===== src/rtl/cpu_types_pkg.sv =====
// Shared CPU types for the fetch stage: machine word, fetch FSM states
// and the sequential PC increment.
package cpu_types_pkg;

  typedef logic [31:0] word_t;

  typedef enum logic [1:0] {
    RUN        = 2'd0,
    HOLD       = 2'd1,
    REDIR_PEND = 2'd2,
    HALTED     = 2'd3
  } fetch_state_t;

  localparam word_t PC_STEP = 32'd4;

endpackage


===== src/rtl/fetch_unit.sv =====
// Instruction-fetch stage: owns the PC, drives the I-cache request and
// feeds the IF/ID latch, absorbing ID stalls and redirects during misses.
module fetch_unit
  import cpu_types_pkg::*;
#(
  parameter int                WORD_W  = 32,
  parameter logic [WORD_W-1:0] PC_INIT = 32'h0000_0000
) (
  input  logic              CLK,
  input  logic              RST,
  input  logic              ihit,
  input  logic [WORD_W-1:0] imemload,
  output logic              iREN,
  output logic [WORD_W-1:0] imemaddr,
  input  logic              stall_id,
  input  logic              redirect,
  input  logic [WORD_W-1:0] redirect_pc,
  input  logic              halt,
  output logic              if_id_enable,
  output logic              if_id_flush,
  output logic [WORD_W-1:0] imemload_out,
  output logic [WORD_W-1:0] pcp4_out,
  output logic [WORD_W-1:0] pc_out
);

  fetch_state_t      r_state;
  logic [WORD_W-1:0] r_pc;
  logic [WORD_W-1:0] r_hold_word;
  logic [WORD_W-1:0] r_pend_pc;

  logic [WORD_W-1:0] w_tgt;
  logic [WORD_W-1:0] w_pcp4;

  assign w_tgt    = {redirect_pc[WORD_W-1:2], 2'b00};
  assign w_pcp4   = r_pc + WORD_W'(PC_STEP);
  assign imemaddr = r_pc;
  assign pc_out   = r_pc;
  assign pcp4_out = w_pcp4;

  // A redirect during a miss keeps the old address on the bus until the
  // cache returns, so the outstanding fill completes before the jump.
  always_ff @(posedge CLK) begin
    if (RST) begin
      r_state     <= RUN;
      r_pc        <= PC_INIT;
      r_hold_word <= {WORD_W{1'b0}};
      r_pend_pc   <= {WORD_W{1'b0}};
    end else begin
      case (r_state)
        RUN: begin
          if (halt) begin
            r_state <= HALTED;
          end else if (redirect) begin
            if (ihit) begin
              r_pc <= w_tgt;
            end else begin
              r_pend_pc <= w_tgt;
              r_state   <= REDIR_PEND;
            end
          end else if (ihit) begin
            if (stall_id) begin
              r_hold_word <= imemload;
              r_state     <= HOLD;
            end else begin
              r_pc <= w_pcp4;
            end
          end
        end
        HOLD: begin
          if (halt) begin
            r_state <= HALTED;
          end else if (redirect) begin
            r_hold_word <= {WORD_W{1'b0}};
            r_pc        <= w_tgt;
            r_state     <= RUN;
          end else if (!stall_id) begin
            r_pc    <= w_pcp4;
            r_state <= RUN;
          end
        end
        REDIR_PEND: begin
          if (halt) begin
            r_state <= HALTED;
          end else if (redirect) begin
            if (ihit) begin
              r_pc    <= w_tgt;
              r_state <= RUN;
            end else begin
              r_pend_pc <= w_tgt;
            end
          end else if (ihit) begin
            r_pc    <= r_pend_pc;
            r_state <= RUN;
          end
        end
        HALTED: begin
          r_state <= HALTED;
        end
        default: begin
          r_state <= RUN;
        end
      endcase
    end
  end

  // Latch controls and I-cache request decoded from state and inputs.
  always_comb begin
    iREN         = 1'b0;
    if_id_enable = 1'b0;
    if_id_flush  = 1'b0;
    imemload_out = (r_state == HOLD) ? r_hold_word : imemload;
    if (RST) begin
      iREN         = 1'b0;
      if_id_enable = 1'b0;
      if_id_flush  = 1'b0;
    end else begin
      case (r_state)
        RUN: begin
          iREN = 1'b1;
          if (halt) begin
            if_id_flush = 1'b0;
          end else if (redirect) begin
            if_id_flush = 1'b1;
          end else begin
            if_id_enable = ihit & ~stall_id;
          end
        end
        HOLD: begin
          if (halt) begin
            if_id_flush = 1'b0;
          end else if (redirect) begin
            if_id_flush = 1'b1;
          end else begin
            if_id_enable = ~stall_id;
          end
        end
        REDIR_PEND: begin
          iREN = 1'b1;
          if (halt) begin
            if_id_flush = 1'b0;
          end else begin
            if_id_flush = redirect;
          end
        end
        HALTED: begin
          iREN = 1'b0;
        end
        default: begin
          iREN = 1'b0;
        end
      endcase
    end
  end

endmodule


===== config.mk =====
export PLATFORM = asap7
export DESIGN_NAME = fetch_unit
export DESIGN_NICKNAME = d
export VERILOG_FILES = /design/src/rtl/cpu_types_pkg.sv /design/src/rtl/fetch_unit.sv
export SDC_FILE = /design/constraint.sdc
export NUM_CORES = 1
export LEC_CHECK = 0
export BUFFER_PORTS_ARGS = -buffer_cell BUFx2_ASAP7_75t_R
export CAP_MARGIN = 15
export CORE_MARGIN = 2
export CORE_UTILIZATION = 55
export CORNER = WC
export CTS_BUF_LIST = BUFx8_ASAP7_75t_R BUFx16f_ASAP7_75t_R
export DETAILED_ROUTE_END_ITERATION = 7
export GPL_ROUTABILITY_DRIVEN = 0
export GPL_TIMING_DRIVEN = 0
export PLACE_DENSITY = 0.82
export SLEW_MARGIN = 20
export SYNTH_ARGS = -nofsm -noshare
export SYNTH_HDL_FRONTEND = slang
export SYNTH_SLANG_ARGS = --single-unit

===== constraint.sdc =====
# times in ps, capacitances in fF
create_clock -name CLK -period 822 [get_ports CLK]
set_input_delay 246.6 -clock CLK [delete_from_list [all_inputs] [get_ports CLK]]
set_output_delay 246.6 -clock CLK [all_outputs]
set_load 2 [all_outputs]

Word-level counts from Yosys, hierarchy flattened
Cells that the tools add are included.
{"block": "totals", "ff_bits": 96, "ram_bits": 0, "out_inout_bits": 131, "elab_cells": 78, "latchBits": 0, "rom_bits": 0, "memories": 0, "in_bits": 70}
{"block": "classes", "n_shift": 0, "n_reduce_logical": 9, "n_lt_le_gt_ge": 0, "eq_ne": 17, "bitwise_logic": 4, "n_addsub": 1, "n_div": 0, "n_mux": 43, "n_mul": 0}
{"op": "$mux W32", "count": 17}
{"op": "$pmux W32 S3", "count": 1}
{"op": "$pmux W32 S2", "count": 1}
{"op": "$add A32 B3 Y32 const B", "count": 1}
{"op": "$mux W2", "count": 10}
{"op": "$ne A4 B4 Y1 const B", "count": 4}
{"op": "$ne A2 B2 Y1 const B", "count": 7}
{"op": "$mux W1", "count": 11}
{"op": "$ne A3 B3 Y1 const B", "count": 3}
{"op": "$pmux W2 S4", "count": 1}
{"op": "$reduce_and A7 Y1", "count": 1}
{"op": "$reduce_and A6 Y1", "count": 1}
{"op": "$reduce_and A5 Y1", "count": 1}
{"op": "$eq A2 B2 Y1 const B", "count": 2}
{"op": "$pmux W1 S2", "count": 2}
{"op": "$reduce_and A4 Y1", "count": 1}
{"op": "$reduce_or A2 Y1", "count": 2}
{"op": "$not A1 Y1", "count": 3}
{"op": "$reduce_bool A3 Y1", "count": 1}
{"op": "$eq A2 B1 Y1 const B", "count": 1}
{"op": "$logic_not A2 Y1", "count": 1}
{"op": "$reduce_bool A2 Y1", "count": 1}
{"op": "$and A1 B1 Y1", "count": 1}

Longest topological paths before layout
Gate-level depths: netlist of run 1.
{"block": "logic_depth", "word_depth": 6, "ltp_mapped": 9, "ltp_nobuf": 6}

Worst setup path after synthesis of run 1
OpenSTA, ideal clock, no wires.
{"block": "synth_timing", "kind": "input to output", "from": "in redirect", "to": "out if_id_flush", "required_ps": 575.4, "t_arrival_ps": 493.6, "n_path_buf": 4, "stages": 5, "path_slack_ps": 81.8, "cell_sequence": "BUFx2 > BUFx2 > BUFx2 > OA211x2 > BUFx2"}
{"block": "synth_via", "elab_chain_len": 4, "word_cells_on_any_way": 5, "cone_classes": "mux (5)"}
{"item": "start, declared", "line_no": "fetch_unit.sv:16", "rtl": "input logic redirect,"}
{"item": "$mux W1", "line_no": "fetch_unit.sv:122, fetch_unit.sv:131"}
{"item": "$mux W1", "line_no": "fetch_unit.sv:120", "rtl": "if (halt) begin"}
{"item": "$pmux W1 S2 (*)", "line_no": "fetch_unit.sv:117", "rtl": "case (r_state)"}
{"item": "$mux W1 (*)", "line_no": "fetch_unit.sv:112", "rtl": "if (RST) begin"}
{"item": "end, declared", "line_no": "fetch_unit.sv:20", "rtl": "output logic if_id_flush,"}
Mark *: on every way between the ends. The rest lies on a longest branch, timed or not.

Final worst setup path of run 1
{"block": "layout_timing", "from": "in RST", "to": "out iREN"}
{"block": "layout_via", "elab_chain_len": 1}
{"item": "start, declared", "line_no": "fetch_unit.sv:10", "rtl": "input logic RST,"}
{"item": "$mux W1", "line_no": "fetch_unit.sv:112"}
{"item": "end, declared", "line_no": "fetch_unit.sv:13", "rtl": "output logic iREN,"}
No other way between the ends.

==> run metrics, run 1 <==
Place WS -39.3 ps; fin crit share 0.990; Critical Path Fanout Max 10; max-slew violation count 0; Syn Std Cell Area 114 um2; sequential area share after synthesis 0.247; unrepaired setup endpoints after global routing false; Top FF cell, synth DFFHQNx1; ANT cells 0; outcome complete, no violations; GR Util M2 0.264; M4 Track Usage GR 0.0438; via count 10657; Worst Skew 5.71 ps; Relative slew margins 0.341; Pleak 1720 nW; worst hold-check path type reg -> reg; CTS tree done; Post-Layout Inst Area 134 um2; synthesized area per cell 0.113 um2; vias in the first global route 9440; first-pass GRT wire length 5260 um; Tmin final 814 ps; hold_buf cts 0; Overall Global Routing Usage 0.121; Startpoint Class input port; max cap viols 0; starting density of the core 0.565; most used routing layer M2; top cell type's share of synthesized area 0.247; top cells by area, synth DFFHQNx1 25%, BUFx2 10%, AO21x1 9.6%; share of cells above drive strength 1 0.495; Synth Net Count 1072; Peak supply drop 949 uV; Critical Path AT 567 ps; fill count 1164; Vias/cell 8.06; Top cell by count, worst path BUFx2; PD cells 2460 nW/um2; Die W 18.4 um; final hold viol count 0; largest net degree at the start of global routing 29; worst slew pin tran 211 ps; Nets 1284; CP Data Required Time 575 ps; router iterations before antenna repair 4; M3 Track Usage GR 0.242; critical path class in -> out; setup TNS 0 ps; final worst setup slack 8.42 ps; CTS buffer count 9; crit-path max cell delay 69 ps; CTS Buffer Depth 2; Distinct cells, synth 36; asr flop ratio synth 0; grt ovf 0; Placed Area 131 um2; DRT Wirelength 3570 um; crit-path cells BUFx2, INVx1, BUFx2, BUFx2, AND2x2, BUFx2; area delta synth->final 18.0%; Ports 201; Clock Sinks 96; Synth area leader DFFHQNx1; Routed Antenna Nets 0; clock root cell BUFx8; die area 337 um2; routed len/inst 2.70 um; htree depth 3; number of port buffers 195; Die Y 18.4 um; critical path's slowest cell BUFx2; worst skew pair latency 80 ps; Gate Count Post-Synth 1002; Core Region 201 um2; FF+latch count, synth 96; CP delay by family, top buffers and inverters; initial DRC count 290; DRC 0; most frequent cells after synthesis 162 x BUFx2, 125 x AO21x1, 99 x NAND2x1; DPL Wire Length 2710 um; Max Freq 1.23 GHz; Clk pin slew, worst setup/hold paths 28 ps; WP buf/inv 5; final setup violation count 0; floorplan row count 52; most common cell in the netlist BUFx2; Ys Warns 1; crit end category output port
-- placed cells by master, fill, tap and decap left out, types with 9 or more instances in the layout --
master and instances:
OA21x2 68, OR3x1 39, DFFHQNx1 96, AND2x2 30
OR4x1 25, AO21x1 125, INVx1 49, BUFx2 353
AOI21x1 9, BUFx8 12, NAND2x1 99, AO221x1 12
AOI221x1 13, NOR2x1 54, OA211x2 62, AND3x1 48
OR2x2 20, XNOR2x2 25, OAI21x1 15
-- layer usage --
layer	wire (um)	vias to the layer above
M7	4	-
M6	6	3
M5	184	7
M4	560	189
M3	1660	1094
M2	1160	5489
M1	-	3875
-- stage by stage --
stage                     hold slack, ps   util  total power [mW]  cells
after detailed placement            83.0  0.651             0.252   1301
after CTS                           83.7  0.665             0.329   1321
after global routing                84.6  0.667             0.338   1323
after floorplan                     77.1      -             0.217   1002
final                               83.9  0.667             0.330   1323
after global placement              82.0  0.651             0.251   1301
-- state kept, by name, indices dropped and copies added (netlist names) --
register / cells
imemaddr: 32
r_state: 2
r_pend_pc: 30
r_hold_word: 32
-- worst paths after layout --
| kind | from | to | slack (ps) | depth (start not counted) |
|---|---|---|---|---|
| max reg2reg | imemaddr[16] | imemaddr[30] | 227 | 9 |
| min | imemaddr[1] | imemaddr[1] | 84 | 1 |
| max | RST | iREN | 8 | 6 |
| min reg2reg | imemaddr[1] | imemaddr[1] | 84 | 1 |
-- cell type report --
class / count / area (um2) / share of cell area
plain buffers: 162 / 12.3 / 0.0916
clock buffers: 12 / 2.10 / 0.0157
clock inverters: 4 / 0.335 / 0.00250
inverters: 49 / 2.16 / 0.0161
multi-input cells: 692 / 71.2 / 0.531
flip-flops and latches: 96 / 28.0 / 0.209
well taps: 104 / 3.03 / 0.0226
repair buffers: 204 / 14.9 / 0.111
-- power breakdown --
group          internal (mW)  switching, mW  leakage, nW
logic                 0.0597         0.0639         1420
registers              0.119        0.00581          257
clock network         0.0407         0.0397         44.9
total                  0.219          0.109         1720
-- cells by family after synthesis --
| family | Yosys count | synth area share |
|---|---|---|
| buffers and inverters | 214 | 0.126 |
| AOI/OAI and AO/OA | 332 | 0.324 |
| xor gates and xnor gates | 28 | 0.0397 |
| and+or+nand+nor | 331 | 0.263 |
| adders and majority gates | 1 | 0.00116 |
| DFF | 96 | 0.247 |
-- what timing repair did --
item	4_1_cts	5_1_grt
hold endpoints to repair	0	0
cloned	0	0
resized for setup	10	7
setup buffers	7	2
setup endpoints to repair	48	9
pin swaps	2	3
No activity file was read; power rests on OpenSTA's default activity.
==> run 2: changes to the inputs <==
--- a/config.mk
+++ b/config.mk
@@ -5,16 +5,17 @@
 export SDC_FILE = /design/constraint.sdc
 export NUM_CORES = 1
 export LEC_CHECK = 0
-export BUFFER_PORTS_ARGS = -buffer_cell BUFx2_ASAP7_75t_R
+export ABC_AREA = 1
 export CAP_MARGIN = 15
 export CORE_MARGIN = 2
 export CORE_UTILIZATION = 55
 export CORNER = WC
 export CTS_BUF_LIST = BUFx8_ASAP7_75t_R BUFx16f_ASAP7_75t_R
 export DETAILED_ROUTE_END_ITERATION = 7
+export DONT_BUFFER_PORTS = 1
 export GPL_ROUTABILITY_DRIVEN = 0
 export GPL_TIMING_DRIVEN = 0
-export PLACE_DENSITY = 0.82
+export PLACE_DENSITY = 0.73
 export SLEW_MARGIN = 20
 export SYNTH_ARGS = -nofsm -noshare
 export SYNTH_HDL_FRONTEND = slang
==> run metrics, run 2 <==
Clk pin slew, worst setup/hold paths 31 ps; grt ovf 0; clock root cell BUFx8; Cell Int Power 206 uW; max cap viols 0; register area 28.0 um2; Distinct cells, synth 31; share of cells above drive strength 1 0.279; CTS tree done; die area 347 um2; asr flop ratio synth 0; Startpoint Class flop; starting density of the core 0.566; final setup violation count 0; Top FF cell, synth DFFHQNx1; sequential area share after synthesis 0.238; Core Region 208 um2; final hold viol count 0; DPL Wire Length 2500 um; critical path class reg -> out; crit-path cells NOR2x2, NAND2x1, NOR2x1, NAND2x1, INVx1, AOI21x1, NOR2x1, INVx1; Synth area leader DFFHQNx1; Vias/cell 7.73; Pleak 1490 nW; Ports 201; CTS Buffer Depth 2; via count 9380; fill count 1222; number of port buffers 0; Comb pwr share 0.358; htree depth 3; crit-path max cell delay 132 ps; CTS resizes 0; Peak supply drop 1130 uV; Critical Path Fanout Max 6; worst slew pin tran 129 ps; most common cell in the netlist AO21x1; most frequent cells in the layout 159 x AO21x1, 143 x BUFx2, 141 x INVx1; largest net degree at the start of global routing 19; Reg power frac 0.385; Synth Net Count 1161; worst hold-check path type reg -> reg; DRC 0; Psw 125 uW; most frequent cells after synthesis 159 x AO21x1, 143 x BUFx2, 141 x INVx1; Ys Warns 1; Die Y 18.6 um; fin crit share 0.953; Nets 1172; PD cells 2690 nW/um2; CP Data Required Time 575 ps; Critical Path AT 536 ps; initial DRC count 171; Die W 18.6 um; Place WS 61.1 ps; synthesized area per cell 0.108 um2; FF+latch count, synth 96; Tmin final 783 ps; floorplan row count 53; Setup Buffers After CTS 0; Syn Std Cell Area 118 um2; setup TNS 0 ps; Clk pwr share 0.257; unrepaired setup endpoints after global routing false; CTS buffer count 9; Multi-input gate area 70.9 um2; router iterations before antenna repair 4; Post-Layout Inst Area 124 um2; max-slew violation count 0; first-pass GRT wire length 4650 um; hold_buf cts 0; Clock Sinks 96; Worst Skew 6.03 ps; critical path's slowest cell DFFHQNx1; outcome complete, no violations; Relative slew margins 0.596; vias in the first global route 8308; routed len/inst 2.63 um; ANT cells 0; switching share of power 0.375; top cell type's share of synthesized area 0.238; Routed Antenna Nets 0; Overall Global Routing Usage 0.107; top cells by area, synth DFFHQNx1 24%, AO21x1 12%, BUFx2 8.9%; Max Freq 1.28 GHz; Gate Count Post-Synth 1091; Finished Core Util 0.596; Fin Hold WS 110 ps; final worst setup slack 39.0 ps; worst skew pair latency 83 ps; area delta synth->final 5.31%; DRT Wirelength 3200 um; Placed Area 121 um2; crit end category output port; commonest non-fill, non-tap cell in the layout AO21x1
[run 2: cell types whose count changed after synthesis, moves of 27 or more]
cell     previous run  this run
INVx1              49       141
OA21x2             68        17
AOI21x1             9        56
OR3x1              39         0
AO21x1            125       159
OAI21x1            15        42
[run 2: final cells by class]
class,count,share of cell area
flip-flops and latches,96,0.226
well taps,106,0.0250
plain buffers,160,0.0993
inverters,145,0.0517
clock inverters,6,0.0101
multi-input cells,690,0.573
clock buffers,10,0.0153
[run 2: final timing paths]
| kind | from | to | slack, ps | depth (start not counted) |
|---|---|---|---|---|
| max | imemaddr[2] | pcp4_out[21] | 39 | 8 |
| min | imemaddr[31] | imemaddr[31] | 110 | 2 |
| max reg2reg | imemaddr[2] | imemaddr[19] | 292 | 10 |
| min reg2reg | imemaddr[31] | imemaddr[31] | 110 | 2 |
[run 2: metal layers]
layer  vias to the layer above  routed length [um]  GRT usage
M7                           -                   0          0
M6                           0                   0          0
M5                           0                 179     0.0367
M4                         136                 440     0.0524
M3                         711                1490      0.217
M2                        4987                1090      0.218
M1                        3546                   -          -
[run 2: metrics by stage]
| stage | instances | power (mW) |
|---|---|---|
| detailed placement | 1197 | 0.252 |
| floorplan | 1091 | 0.235 |
| CTS | 1213 | 0.333 |
| global route | 1213 | 0.342 |
| global placement | 1197 | 0.251 |
| finish | 1213 | 0.333 |
[run 2: worst max-delay path: cells and delay by family (launching register included)]
family          cells  cell delay, ps
flops               1             132
buf+inv             2              59
compound gates      1              31
simple gates        5             229
[run 2: power groups by stage]
stage	clock network, mW	logic, mW	registers, mW
2_1_floorplan	0	0.104	0.131
3_3_place_gp	0	0.119	0.132
3_5_place_dp	0	0.119	0.132
4_1_cts	0.0852	0.120	0.128
5_1_grt	0.0888	0.125	0.129
6_report	0.0855	0.119	0.128
[run 2: kinds of logic after synthesis]
kind of cell           after synthesis  synth area share
AO/OA/AOI/OAI                      374             0.339
buffers and inverters              305             0.159
AND/OR/NAND/NOR                    300             0.242
flip-flops                          96             0.238
XOR/XNOR                            16            0.0218
==> run 3: changes to the inputs <==
--- a/config.mk
+++ b/config.mk
@@ -8,14 +8,14 @@
 export ABC_AREA = 1
 export CAP_MARGIN = 15
 export CORE_MARGIN = 2
-export CORE_UTILIZATION = 55
+export CORE_UTILIZATION = 25
 export CORNER = WC
 export CTS_BUF_LIST = BUFx8_ASAP7_75t_R BUFx16f_ASAP7_75t_R
+export CTS_CLUSTER_SIZE = 40
 export DETAILED_ROUTE_END_ITERATION = 7
 export DONT_BUFFER_PORTS = 1
 export GPL_ROUTABILITY_DRIVEN = 0
 export GPL_TIMING_DRIVEN = 0
-export PLACE_DENSITY = 0.73
 export SLEW_MARGIN = 20
 export SYNTH_ARGS = -nofsm -noshare
 export SYNTH_HDL_FRONTEND = slang
==> run metrics, run 3 (synthesis gave the netlist of run 2 again) <==
routed len/inst 3.05 um; unrepaired setup endpoints after global routing false; max-slew violation count 0; grt ovf 0; DRT Wirelength 3860 um; commonest non-fill, non-tap cell in the layout AO21x1; share of cells above drive strength 1 0.280; worst reg2reg setup slack 316 ps; Multi-input gate area 70.9 um2; number of port buffers 0; Clk pin slew, worst setup/hold paths 31 ps; Setup Buffers After CTS 0; Critical path origin imemaddr[2]; final setup violation count 0; DRC 0; most frequent cells in the layout 159 x AO21x1, 143 x BUFx2, 141 x INVx1; htree depth 3; Critical Path Fanout Max 6; starting density of the core 0.255; Ports 201; Overall Global Routing Usage 0.0681; R2R Path Start imemaddr[2]; Routed Antenna Nets 0; via count 9696; worst skew pair latency 85 ps; Critical Path AT 524 ps; Startpoint Class flop; CTS Buffer Depth 2; Die W 25.7 um; worst hold-check path type reg -> reg; crit path capture pcp4_out[21]; vias in the first global route 8525; outcome complete, no violations; Placed Area 122 um2; Worst R2R End imemaddr[13]; Pleak 1500 nW; router iterations before antenna repair 5; die area 660 um2; crit end category output port; fin crit share 0.937; Core Region 461 um2; Peak supply drop 1000 uV; first-pass GRT wire length 5460 um; PD cells 2730 nW/um2; Worst Skew 5.57 ps; ANT cells 0; register area 28.0 um2; Tmin final 770 ps; Max Freq 1.30 GHz; R2R cell count 9; Die Y 25.7 um; area delta synth->final 6.85%; max cap viols 0; critical path class reg -> out; clock root cell BUFx8; fill count 2064; CP Data Required Time 575 ps; floorplan row count 79; DPL Wire Length 3050 um; CTS resizes 0; initial DRC count 170; Post-Layout Inst Area 126 um2; Relative slew margins 0.602; hold_buf cts 0; Vias/cell 7.66; setup TNS 0 ps; Nets 1172; final hold viol count 0; largest net degree at the start of global routing 19; final total power 343 uW; worst slew pin tran 127 ps; CTS buffer count 9; Clock Sinks 96; CTS tree done
==> run 3: cell count changes in the layout (fill, tap and decap cells not counted), sizes merged <==
| cell | delta |
|---|---|
| INV | -1 |
| BUF | +1 |
==> run 3: worst min path at each step <==
stage / cells after the start / to / slack [ps] / start
2_1_floorplan: 2 / imemaddr[31] / 105 / imemaddr[31]
3_3_place_gp: 2 / imemaddr[31] / 113 / imemaddr[31]
3_5_place_dp: 2 / imemaddr[31] / 115 / imemaddr[31]
4_1_cts: 2 / imemaddr[31] / 115 / imemaddr[31]
5_1_grt: 2 / imemaddr[31] / 119 / imemaddr[31]
6_report: 2 / imemaddr[0] / 115 / imemaddr[0]
==> run 3: through the flow <==
step | cells | setup slack (ps) | hold slack (ps) | util
finish | 1265 | 51.7 | 115 | 0.273
global route | 1265 | 22.2 | 119 | 0.273
CTS | 1265 | 18.4 | 115 | 0.273
detailed placement | 1249 | 53.5 | 115 | 0.265
global placement | 1249 | 51.2 | 113 | 0.265
floorplan | 1091 | 106 | 105 | -
==> run 3: per-layer routing <==
layer / vias up / routed length [um] / part of all wire / track usage
M5: 0 / 189 / 0.049 / 0.0224
M6: 0 / 0 / 0 / 0
M2: 5261 / 1370 / 0.35 / 0.143
M1: 3546 / - / - / -
M4: 117 / 656 / 0.17 / 0.0487
M7: - / 0 / 0 / 0
M3: 772 / 1650 / 0.43 / 0.123
==> run 3: worst max-delay path: stages (launching register included) <==
cell and delay (ps):
DFFHQNx2 118, NOR2x2 49, NAND2x1 37, NOR2x1 55
NAND2x1 53, INVx1 31, AOI21x1 31, NOR2x1 31
INVx1 30
==> run 3: where the power goes <==
group	total, mW	internal [mW]	switching (mW)	leakage [nW]
logic	0.122	0.0458	0.0751	1190
clock network	0.0931	0.0458	0.0472	53.9
registers	0.128	0.121	0.00709	255
==> run 3: cell type report <==
class                           count  area share
Clock inverter                      5     0.00963
Tap cell                          158      0.0367
Inverter                          145      0.0510
Sequential cell                    96       0.223
Clock buffer                       11      0.0176
Buffer                            160      0.0978
Multi-Input combinational cell    690       0.564
